[src/rtl/uart_word_loader.sv]
// uart_word_loader: UART 8N1 receiver that packs little-endian bytes into words for a memory write port.
// Define LOADER_CHECKSUM_EN to build the running checksum of accepted words; otherwise checksum reads 0.
module uart_word_loader #(
  parameter int SERIAL_WCNT = 868,
  parameter int ADDR_W      = 17
) (
  input  logic              clk,
  input  logic              rst,
  input  logic              rxd,
  output logic              wr_en,
  input  logic              wr_ready,
  output logic [ADDR_W-1:0] wr_addr,
  output logic [31:0]       wr_data,
  output logic              done,
  output logic              frame_err,
  output logic              overrun,
  output logic [31:0]       checksum
);
  localparam int CW = $clog2(SERIAL_WCNT) + 1;
  localparam logic [CW-1:0] HALF = CW'(SERIAL_WCNT / 2 - 1);
  localparam logic [CW-1:0] FULL = CW'(SERIAL_WCNT - 1);
  typedef enum logic [1:0] {IDLE, START, DATA, STOP} state_t;
  state_t        r_state, w_state_nx;
  logic [1:0]    r_sync;
  logic [CW-1:0] r_cnt, w_cnt_nx;
  logic [2:0]    r_bit, w_bit_nx;
  logic [7:0]    r_shift;
  logic [1:0]    r_k;
  logic [23:0]   r_word;
  logic          w_rx_s, w_bit_tick, w_stop_tick, w_accept, w_hs, w_last, w_complete;
  assign w_rx_s = r_sync[1];
  always_comb begin
    w_state_nx  = r_state;
    w_cnt_nx    = r_cnt + 1'b1;
    w_bit_nx    = r_bit;
    w_bit_tick  = 1'b0;
    w_stop_tick = 1'b0;
    case (r_state)
      IDLE: begin
        w_cnt_nx = '0;
        if (!w_rx_s) w_state_nx = START;
      end
      START: if (r_cnt == HALF) begin
        w_cnt_nx   = '0;
        w_bit_nx   = '0;
        w_state_nx = w_rx_s ? IDLE : DATA;
      end
      DATA: if (r_cnt == FULL) begin
        w_cnt_nx   = '0;
        w_bit_tick = 1'b1;
        w_bit_nx   = r_bit + 3'd1;
        if (r_bit == 3'd7) w_state_nx = STOP;
      end
      STOP: if (r_cnt == FULL) begin
        w_cnt_nx    = '0;
        w_stop_tick = 1'b1;
        w_state_nx  = IDLE;
      end
    endcase
  end
  // A word finishing on the same edge as the final handshake is dropped: the image is complete.
  assign w_accept   = w_stop_tick && w_rx_s && !done;
  assign w_hs       = wr_en && wr_ready;
  assign w_last     = w_hs && (wr_addr == '1);
  assign w_complete = w_accept && (r_k == 2'd3) && !w_last;
  always_ff @(posedge clk) begin
    if (rst) begin
      r_sync    <= 2'b11;
      r_state   <= IDLE;
      r_cnt     <= '0;
      r_bit     <= '0;
      r_shift   <= '0;
      r_k       <= '0;
      r_word    <= '0;
      wr_en     <= 1'b0;
      wr_addr   <= '0;
      wr_data   <= '0;
      done      <= 1'b0;
      frame_err <= 1'b0;
      overrun   <= 1'b0;
    end else begin
      r_sync    <= {r_sync[0], rxd};
      r_state   <= w_state_nx;
      r_cnt     <= w_cnt_nx;
      r_bit     <= w_bit_nx;
      frame_err <= w_stop_tick && !w_rx_s;
      if (w_bit_tick) r_shift <= {w_rx_s, r_shift[7:1]};
      if (w_accept) r_k <= r_k + 2'd1;
      if (w_accept && r_k != 2'd3) r_word[{r_k, 3'b000} +: 8] <= r_shift;
      if (w_hs) wr_addr <= wr_addr + 1'b1;
      if (w_last) done <= 1'b1;
      if (w_complete && (!wr_en || w_hs)) begin
        wr_en   <= 1'b1;
        wr_data <= {r_shift, r_word};
      end else if (w_hs) begin
        wr_en <= 1'b0;
      end
      if (w_complete && wr_en && !w_hs) overrun <= 1'b1;
    end
  end
`ifdef LOADER_CHECKSUM_EN
  logic [31:0] r_sum;
  always_ff @(posedge clk) begin
    if (rst) r_sum <= '0;
    else if (w_hs) r_sum <= r_sum + wr_data;
  end
  assign checksum = r_sum;
`else
  assign checksum = 32'h0;
`endif
endmodule

[config.mk]
export PLATFORM = asap7
export DESIGN_NAME = uart_word_loader
export DESIGN_NICKNAME = d
export VERILOG_FILES = /design/src/rtl/uart_word_loader.sv
export SDC_FILE = /design/constraint.sdc
export NUM_CORES = 1
export LEC_CHECK = 0
export ABC_CLOCK_PERIOD_IN_PS = 620
export BUFFER_PORTS_ARGS = -buffer_cell BUFx3_ASAP7_75t_R
export CAP_MARGIN = 20
export CORE_MARGIN = 1.5
export CORE_UTILIZATION = 60
export CORNER = TC
export CTS_BUF_LIST = BUFx8_ASAP7_75t_R
export DETAILED_ROUTE_END_ITERATION = 6
export PLACE_DENSITY_LB_ADDON = 0.1
export SYNTH_ARGS = -nofsm -noshare
export SYNTH_HDL_FRONTEND = slang
export SYNTH_SLANG_ARGS = --single-unit
[constraint.sdc]
# times in ps, capacitances in fF
create_clock -name clk -period 620 [get_ports clk]
set_clock_uncertainty 5 [all_clocks]
set_input_delay 93 -clock clk [delete_from_list [all_inputs] [get_ports clk]]
set_output_delay 93 -clock clk [all_outputs]
set_load 0.5 [all_outputs]
# ---- Word-level counts from Yosys, hierarchy flattened
# Cells that the tools add are included.
dict set report op_classes {
  n_mul 0
  bitwise_logic 0
  addsub 5
  eq_ne 14
  n_reduce_logical 23
  n_shift 2
  div_mod_pow 0
  mux 19
  magnitude_cmp 0
}
# cell count
set ops {}
lappend ops {{$pmux W11 S3} 1}
lappend ops {{$bwmux W24} 1}
lappend ops {{$shift A8 B7 Y24 const A} 1}
lappend ops {{$shiftx A8 B7 Y24} 1}
lappend ops {{$mux W11} 2}
lappend ops {{$add A17 B1 Y17 const B} 1}
lappend ops {{$eq A17 B17 Y1 const B} 1}
lappend ops {{$mux W2} 6}
lappend ops {{$ne A2 B2 Y1 const B} 6}
lappend ops {{$add A11 B1 Y11 const B} 1}
lappend ops {{$eq A11 B10 Y1 const B} 1}
lappend ops {{$eq A11 B9 Y1 const B} 1}
lappend ops {{$logic_and A1 B1 Y1} 11}
lappend ops {{$pmux W2 S4} 1}
lappend ops {{$neg A5 Y7} 1}
lappend ops {{$eq A2 B2 Y1 const B} 3}
lappend ops {{$mux W3} 2}
lappend ops {{$pmux W3 S2} 1}
lappend ops {{$logic_not A1 Y1} 5}
lappend ops {{$mux W1} 5}
lappend ops {{$reduce_and A5 Y1} 1}
lappend ops {{$reduce_bool A2 Y1} 2}
lappend ops {{$add A3 B1 Y3 const B} 1}
lappend ops {{$eq A3 B3 Y1 const B} 1}
lappend ops {{other kinds (6)} 6}
dict set report word_totals {
  input_bits 4
  register_bits 105
  rom_bits 0
  n_memories 0
  latchBits 0
  ram_bits 0
}

# ---- Longest topological paths before layout
# Gate-level depths: netlist (run 1).
dict set report logic_depth {
  depth_word 9
  ltp_mapped 8
  mapped_depth_nobuf 5
}

# ---- Least setup slack after synthesis (run 1)
# OpenSTA, ideal clock, no wires.
dict set report synth_path {
  path_type {register to register}
  start {register wr_addr[2]}
  end {register wr_data[22]}
  arrival_ps 331.4
  stages_incl_launch_ff 8
  path_buffers 2
  setup_slack_ps 276.8
  cell_sequence {DFFHQNx1 OR3x1 OR5x1 BUFx3 OR5x2 BUFx6f AO21x1 OA211x2}
}
dict set report synth_between {
  elab_chain_len 5
}
# item line
set synth_lines {}
lappend synth_lines {{start: declaration} 12} ;# output logic [ADDR_W-1:0] wr_addr,
lappend synth_lines {{start signal: assignment} 90} ;# if (w_hs) wr_addr <= wr_addr + 1'b1;
lappend synth_lines {{$eq A17 B17 Y1} 64} ;# assign w_last = w_hs && (wr_addr == '1);
lappend synth_lines {{$logic_and A1 B1 Y1} 64}
lappend synth_lines {{$logic_not A1 Y1} 65} ;# assign w_complete = w_accept && (r_k == 2'd3) && !w_last;
lappend synth_lines {{$logic_and A1 B1 Y1} 65}
lappend synth_lines {{$logic_and A1 B1 Y1} 92} ;# if (w_complete && (!wr_en || w_hs)) begin
lappend synth_lines {{end signal: assignment} 94} ;# wr_data <= {r_shift, r_word};
lappend synth_lines {{end: declaration} 13} ;# output logic [31:0] wr_data,
# Every way passes these cells.
# A chain may end at the register's enable or synchronous reset.

# ---- Worst setup path after layout (run 1)
dict set report layout_path {
  start {register r_cnt[0]}
  end {register wr_data[28]}
}
dict set report layout_between {
  elab_chain_len 8
}
# item line
set layout_lines {}
lappend layout_lines {{start: declaration} 25} ;# logic [CW-1:0] r_cnt, w_cnt_nx;
lappend layout_lines {{start signal: assignment} 84} ;# r_cnt <= w_cnt_nx;
lappend layout_lines {{$eq A11 B10 Y1} 54} ;# STOP: if (r_cnt == FULL) begin
lappend layout_lines {{$mux W1} 54}
lappend layout_lines {{$mux W1} 38} ;# case (r_state)
lappend layout_lines {{$logic_and A1 B1 Y1 (2 in series)} 62} ;# assign w_accept = w_stop_tick && w_rx_s && !done;
lappend layout_lines {{$logic_and A1 B1 Y1 (2 in series)} 65}
lappend layout_lines {{$logic_and A1 B1 Y1} 92}
# Every way passes these cells.

==> out/metrics.yaml, run 1 <==
drc: 0
first_global_vias: 4079
period_needed_ps: 423
core_area_um2: 112
vias: 4471
gp_congestion: 0.525
final_layout_size_suffix_gt1_share_pct: 30.7
hold_path_end: "r_sync[1]$_SDFF_PP1_"
cts_max_path_buffers: 2
cts_buffers: 9
cp-end-kind: "flip-flop"
hold_buffers: 0
fin_tns_setup_ps: 0
status: "completed"
multi_input_area_um2: 28.3
seq_area_um2: 30.6
setup_violations: 0
track_usage_pct: 7.59
tritoncts: "built"
grt_max_degree: 91
worstSetupPathType: "reg -> reg"
grt_pass1_wl_um: 1860
root_buffer: "BUFx8"
reg2reg_setup_slack_ps: 197
yosysTopAreaCell: "DFFHQNx1"
n_fill_cell: 628
syn_area_per_cell_um2: 0.125
synth_top_area_share_pct: 44.8
cap_violations: 0
syn_inst: 549
final-hold-violation-count: 0
netlist_top_cells_area: "DFFHQNx1 45%, OA211x2 12%, BUFx2 6.5%"
min_from: "r_sync[0]$_SDFF_PP1_"
start_util_pct: 61.1
die_y_um: 13.7
ys_types: 26
relSlewSlack_pct: 20.6
pwr_density_cell_nw_per_um2: 4450
period_share_pct: 68.2
whs_path_depth: 1
io_pins: 89
io_buffers: 56
p_leak_nw: 76.1
fmax_mhz: 2360
r2r_end: "wr_data[28]$_SDFFE_PP0P_"
ant_nets: 0
finalWorstSetupSlack_ps: 197
total_power_mw: 0.330
synth_area_um2: 68.4
drtIter0Drc: 114
area_delta_synth_final_pct: 8.33
dp_hpwl_um: 804
worst_slew_pin_slew_ps: 254
dieArea_um2: 187
r2r_cells: 5
yosysWarnings: 1
cts_max_level: 3
post_cts.repair.setup_buffers: 0
rows: 39
clkSinkCount: 105
rsz0062_at_grt: "false"
clkTransAtPathRegs_ps: 21
num-nets-final: 586
overflow: 0
whs_ps: 40.5
cts-resized-gates: 0
synth_seq_area_share_pct: 44.8
hold_class: "reg -> reg"
synth_seq_cells: 105
critical_path_peak_fanout: 33
cp-start-kind: "flip-flop"
cp.required_ps: 664
arrival_ps: 467
clock_latency_ps: 56
slew_viol_final: 0
place_ws_ps: 206
n_antenna_cell: 0
die_w_um: 13.7
first_pass_iters: 4
viasPerCell: 6.72
reg2reg_from: "r_cnt[0]$_SDFF_PP0_"
wirelength_um: 1150
wl_per_cell_um: 1.74
peakVddDrop_mv: 2.62
[stage by stage]
stage / utilization (%) / instances / instance area (um^2)
6_report: 66.1 / 665 / 74.1
4_1_cts: 66.1 / 665 / 74.1
5_1_grt: 66.1 / 665 / 74.1
3_3_place_gp: 64.2 / 649 / 72.0
2_1_floorplan: - / 580 / 69.8
3_5_place_dp: 64.2 / 649 / 72.0
[where the power goes]
part	switching, mW	leakage (nW)	internal, mW	total [mW]
clock network	0.0701	2.76	0.0544	0.124
registers	0.000308	23.0	0.200	0.200
logic	0.00402	50.3	0.00101	0.00509
total	0.0744	76.1	0.255	0.330
[critical path, cell delays in order (launching register included)]
cell and delay (ps):
DFFHQNx1 73, OR3x1 38, OR4x1 54, OR5x1 59, AO221x1 102, OA211x2 69
[layout by cell type, fill, tap and decap left out, types with 8 or more instances in the layout]
cell type / instances
BUFx3: 56
INVx1: 100
OR3x1: 14
AND2x2: 12
OAI21x1: 8
BUFx8: 9
AO21x1: 37
NAND2x1: 47
AND3x1: 22
TIELOx1: 32
OR4x1: 11
OR5x1: 10
XNOR2x2: 10
OA211x2: 69
DFFHQNx1: 105
OR2x2: 10
[routing by layer]
metal | global-route usage (%) | vias to the layer above | share of wire, % | wire [um]
M1 | - | 1826 | - | -
M2 | 17.0 | 2354 | 40 | 465
M5 | 1.91 | 0 | 3.2 | 37
M3 | 15.3 | 230 | 48 | 555
M4 | 2.91 | 61 | 8.2 | 95
M7 | 0 | - | 0 | 0
M6 | 0 | 0 | 0 | 0
[worst max path at each step]
| stage | start | to | slack, ps | depth (start not counted) |
|---|---|---|---|---|
| after global routing | r_cnt[0]$_SDFF_PP0_ | wr_data[29]$_SDFFE_PP0P_ | 187 | 5 |
| final | r_cnt[0]$_SDFF_PP0_ | wr_data[28]$_SDFFE_PP0P_ | 197 | 5 |
| after detailed placement | r_cnt[0]$_SDFF_PP0_ | wr_data[20]$_SDFFE_PP0P_ | 206 | 5 |
| after global placement | r_cnt[0]$_SDFF_PP0_ | wr_data[23]$_SDFFE_PP0P_ | 211 | 5 |
| after floorplan | wr_addr[2]$_SDFFE_PP0P_ | wr_data[22]$_SDFFE_PP0P_ | 277 | 7 |
| after CTS | r_cnt[0]$_SDFF_PP0_ | wr_data[20]$_SDFFE_PP0P_ | 201 | 5 |
[cell families (layout without fill, tap and decap cells)]
kind of cell | count (synthesis) | in the layout | share of synthesized area [%]
XOR/XNOR | 11 | 11 | 2.58
other | 1 | 32 | 0.0640
flip-flops | 105 | 105 | 44.8
buffers and inverters | 166 | 173 | 13.7
AO/OA/AOI/OAI | 123 | 123 | 19.4
AND/OR/NAND/NOR | 143 | 143 | 19.5
[sequential cells by signal, indices dropped and copies added, names as in the netlist]
name / flops
r_k: 2
r_cnt: 11
overrun: 1
wr_data: 32
wr_en: 1
r_sync: 2
frame_err: 1
r_state: 2
r_bit: 3
done: 1
wr_addr: 17
r_word: 24
r_shift: 8
[synthesized netlist by cell type (all sizes together)]
cell type,count
AND5,4
NOR2,5
AO221,1
OA211,69
OR3,14
AND4,5
OR5,11
OR4,11
AND2,12
NAND2,47
TIELO,1
XNOR2,10
BUF,65
AND3,22
OR2,10
NOR3,2
INV,101
OA21,4
AOI21,4
AO21,37
DFFHQN,105
OAI21,8
XOR2,1
[layout make-up]
cell class              instances  share of cell area (%)
tie cells                      32                    1.89
repair buffers                 56                    6.61
multi-input cells             277                    38.3
inverters                     101                    5.98
well taps                      78                    3.07
clock buffers                   9                    2.13
flip-flops and latches        105                    41.3
clock inverters                 7                   0.748
(Power assumes the default switching activity.)
==> run 2: changes to the inputs <==
Settings changed: ABC_CLOCK_PERIOD_IN_PS 620 to 390, CORE_UTILIZATION 60 to 58.
Clock period 620 ps to 390 ps, I/O delays scaled along.
==> out/metrics.yaml, run 2 (synthesis gave the netlist of run 1 again) <==
wl_per_cell_um: 1.79  # +3.1%
grt_max_degree: 64  # -30%
n_antenna_cell: 0  # unchanged
io_buffers: 56  # unchanged
drc: 0  # unchanged
worst_slew_pin_slew_ps: 142  # -112 ps
area_delta_synth_final_pct: 9.68
finalWorstSetupSlack_ps: 32.0  # -165 ps
crit_path_cell_trace: "OR3x1 -> OR5x1 -> OR5x2 -> BUFx6f -> AO21x1 -> OA211x2"
cp-end-kind: "flip-flop"
first_pass_iters: 4  # unchanged
vias: 4537  # +1.5%
post_cts.repair.setup_buffers: 0  # unchanged
ant_nets: 0  # unchanged
dieArea_um2: 192  # +2.7%
r2r_end: "wr_data[9]$_SDFFE_PP0P_"
period_share_pct: 91.8  # +24 points
final_cell_area_um2: 75.0  # +1.2%
reg2reg_setup_slack_ps: 32  # -165 ps
reg2reg_from: "wr_addr[3]$_SDFFE_PP0P_"
wirelength_um: 1210  # +4.8%
hold_class: "in -> reg"
critical_path_peak_fanout: 27  # -18%
setup_violations: 0  # unchanged
largest-register: "wr_data"
p_int_mw: 0.404  # +58%
first_global_vias: 4268  # +4.6%
place_inst: 660  # +1.7%
arrival_ps: 403  # -64 ps
overflow: 0  # unchanged
swShare_pct: 22.0  # -0.61 points
die_w_um: 13.9  # +1.3%
cp.required_ps: 435  # -229 ps
rsz0062_at_grt: "false"
clockPowerShare_pct: 36.9  # -0.8 points
root_buffer: "BUFx8"
tritoncts: "built"
critPathMaxStageDelay_ps: 72  # -29 ps
worstSetupPathType: "reg -> reg"
final-hold-violation-count: 0  # unchanged
cts_max_level: 3  # unchanged
clock_latency_ps: 56  # about the same
min_from: "rst"
hold_path_end: "r_state[0]$_SDFFE_PP0P_"
p_leak_nw: 78.3  # +2.9%
p_seq_share_pct: 61.5  # +0.8 points
whs_path_depth: 2  # +1
viasPerCell: 6.71  # -0.18%
hold_buffers: 0  # unchanged
reg_top3: "wr_data x32, r_word x24, wr_addr x17"
place_ws_ps: 43.0  # -163 ps
clkSinkCount: 105  # unchanged
period_needed_ps: 358  # -65.0 ps
cpMaxStageDelayCell: "OR5x2"
grt_pass1_wl_um: 2010  # +7.7%
cts_max_path_buffers: 2  # unchanged
comb_power_share_pct: 1.6  # about the same
drtIter0Drc: 111  # -2.6%
core_area_um2: 114  # +1.5%
fmax_mhz: 2790  # +18%
die_y_um: 13.9  # +1.3%
clkTransAtPathRegs_ps: 19  # about the same
pwr_density_cell_nw_per_um2: 6910  # +55%
gp_congestion: 0.540  # +2.8%
peakVddDrop_mv: 4.68  # +79%
relSlewSlack_pct: 55.7  # +35 points
io_pins: 89  # unchanged
num-nets-final: 597  # +1.9%
layout_commonest_cell: "DFFHQNx1"
placed_area_um2: 73.0  # +1.4%
cts-resized-gates: 0  # unchanged
largest_reg_flops: 32  # unchanged
final_util_pct: 66.0  # -0.18 points
status: "completed"
cp-start-kind: "flip-flop"
rows: 39  # unchanged
r2r_cells: 6  # +1
dp_hpwl_um: 863  # +7.4%
p_sw_mw: 0.114  # +53%
slew_viol_final: 0  # unchanged
track_usage_pct: 7.68  # +0.090 points
cap_violations: 0  # unchanged
start_util_pct: 60.1  # -0.92 points
finalNonFillerCells: 676  # +1.7%
final_layout_size_suffix_gt1_share_pct: 31.8  # +1.1 points
layout_common_cells: "105 x DFFHQNx1, 101 x INVx1, 69 x OA211x2"
fin_tns_setup_ps: 0  # unchanged
cts_buffers: 9  # unchanged
-- run 2: area by class of cell --
type,instances,area [um^2]
Timing Repair Buffer,67,5.92
Multi-Input combinational cell,277,28.3
Clock buffer,9,1.57
Inverter,101,4.43
Tie cell,32,1.40
Sequential cell,105,30.6
Tap cell,78,2.27
Fill cell,619,38.7
Clock inverter,7,0.452
-- run 2: worst max-delay path, delay by kind of cell, from the launching register on --
family                 cells  cell delay [ps]
AND/OR/NAND/NOR            3              168
buffers and inverters      1               34
AO/OA/AOI/OAI              2               64
flip-flops                 1               69
-- run 2: layer usage --
| metal | track usage, % | wire length, um | vias to the layer above |
|---|---|---|---|
| M7 | 0 | 0 | - |
| M3 | 15.5 | 585 | 238 |
| M5 | 2.80 | 50 | 0 |
| M6 | 0 | 0 | 0 |
| M2 | 16.5 | 473 | 2393 |
| M1 | - | - | 1848 |
| M4 | 2.66 | 99 | 58 |
-- run 2: per-stage QoR --
step / hold WS (ps) / power, mW
finish: 16.7 / 0.518
global route: 14.7 / 0.529
CTS: 15.4 / 0.519
detailed placement: 41.4 / 0.339
global placement: 41.0 / 0.339
floorplan: 40.7 / 0.344
-- run 2: power groups by stage --
| stage | registers [mW] | logic [mW] | clock network (mW) |
|---|---|---|---|
| finish | 0.319 | 0.00850 | 0.191 |
| global route | 0.318 | 0.00940 | 0.202 |
| CTS | 0.319 | 0.00809 | 0.192 |
| detailed placement | 0.331 | 0.00809 | 0 |
| global placement | 0.331 | 0.00805 | 0 |
| floorplan | 0.331 | 0.0126 | 0 |
-- run 2: how the worst max path moves through the flow --
stage	from	to	slack, ps	depth (start not counted)
3_5_place_dp	wr_addr[3]$_SDFFE_PP0P_	wr_data[9]$_SDFFE_PP0P_	43	6
4_1_cts	wr_addr[3]$_SDFFE_PP0P_	wr_data[9]$_SDFFE_PP0P_	38	6
6_report	wr_addr[3]$_SDFFE_PP0P_	wr_data[9]$_SDFFE_PP0P_	32	6
3_3_place_gp	wr_addr[3]$_SDFFE_PP0P_	wr_data[7]$_SDFFE_PP0P_	49	6
5_1_grt	wr_addr[3]$_SDFFE_PP0P_	wr_data[1]$_SDFFE_PP0P_	28	6
2_1_floorplan	wr_addr[2]$_SDFFE_PP0P_	wr_data[22]$_SDFFE_PP0P_	47	7
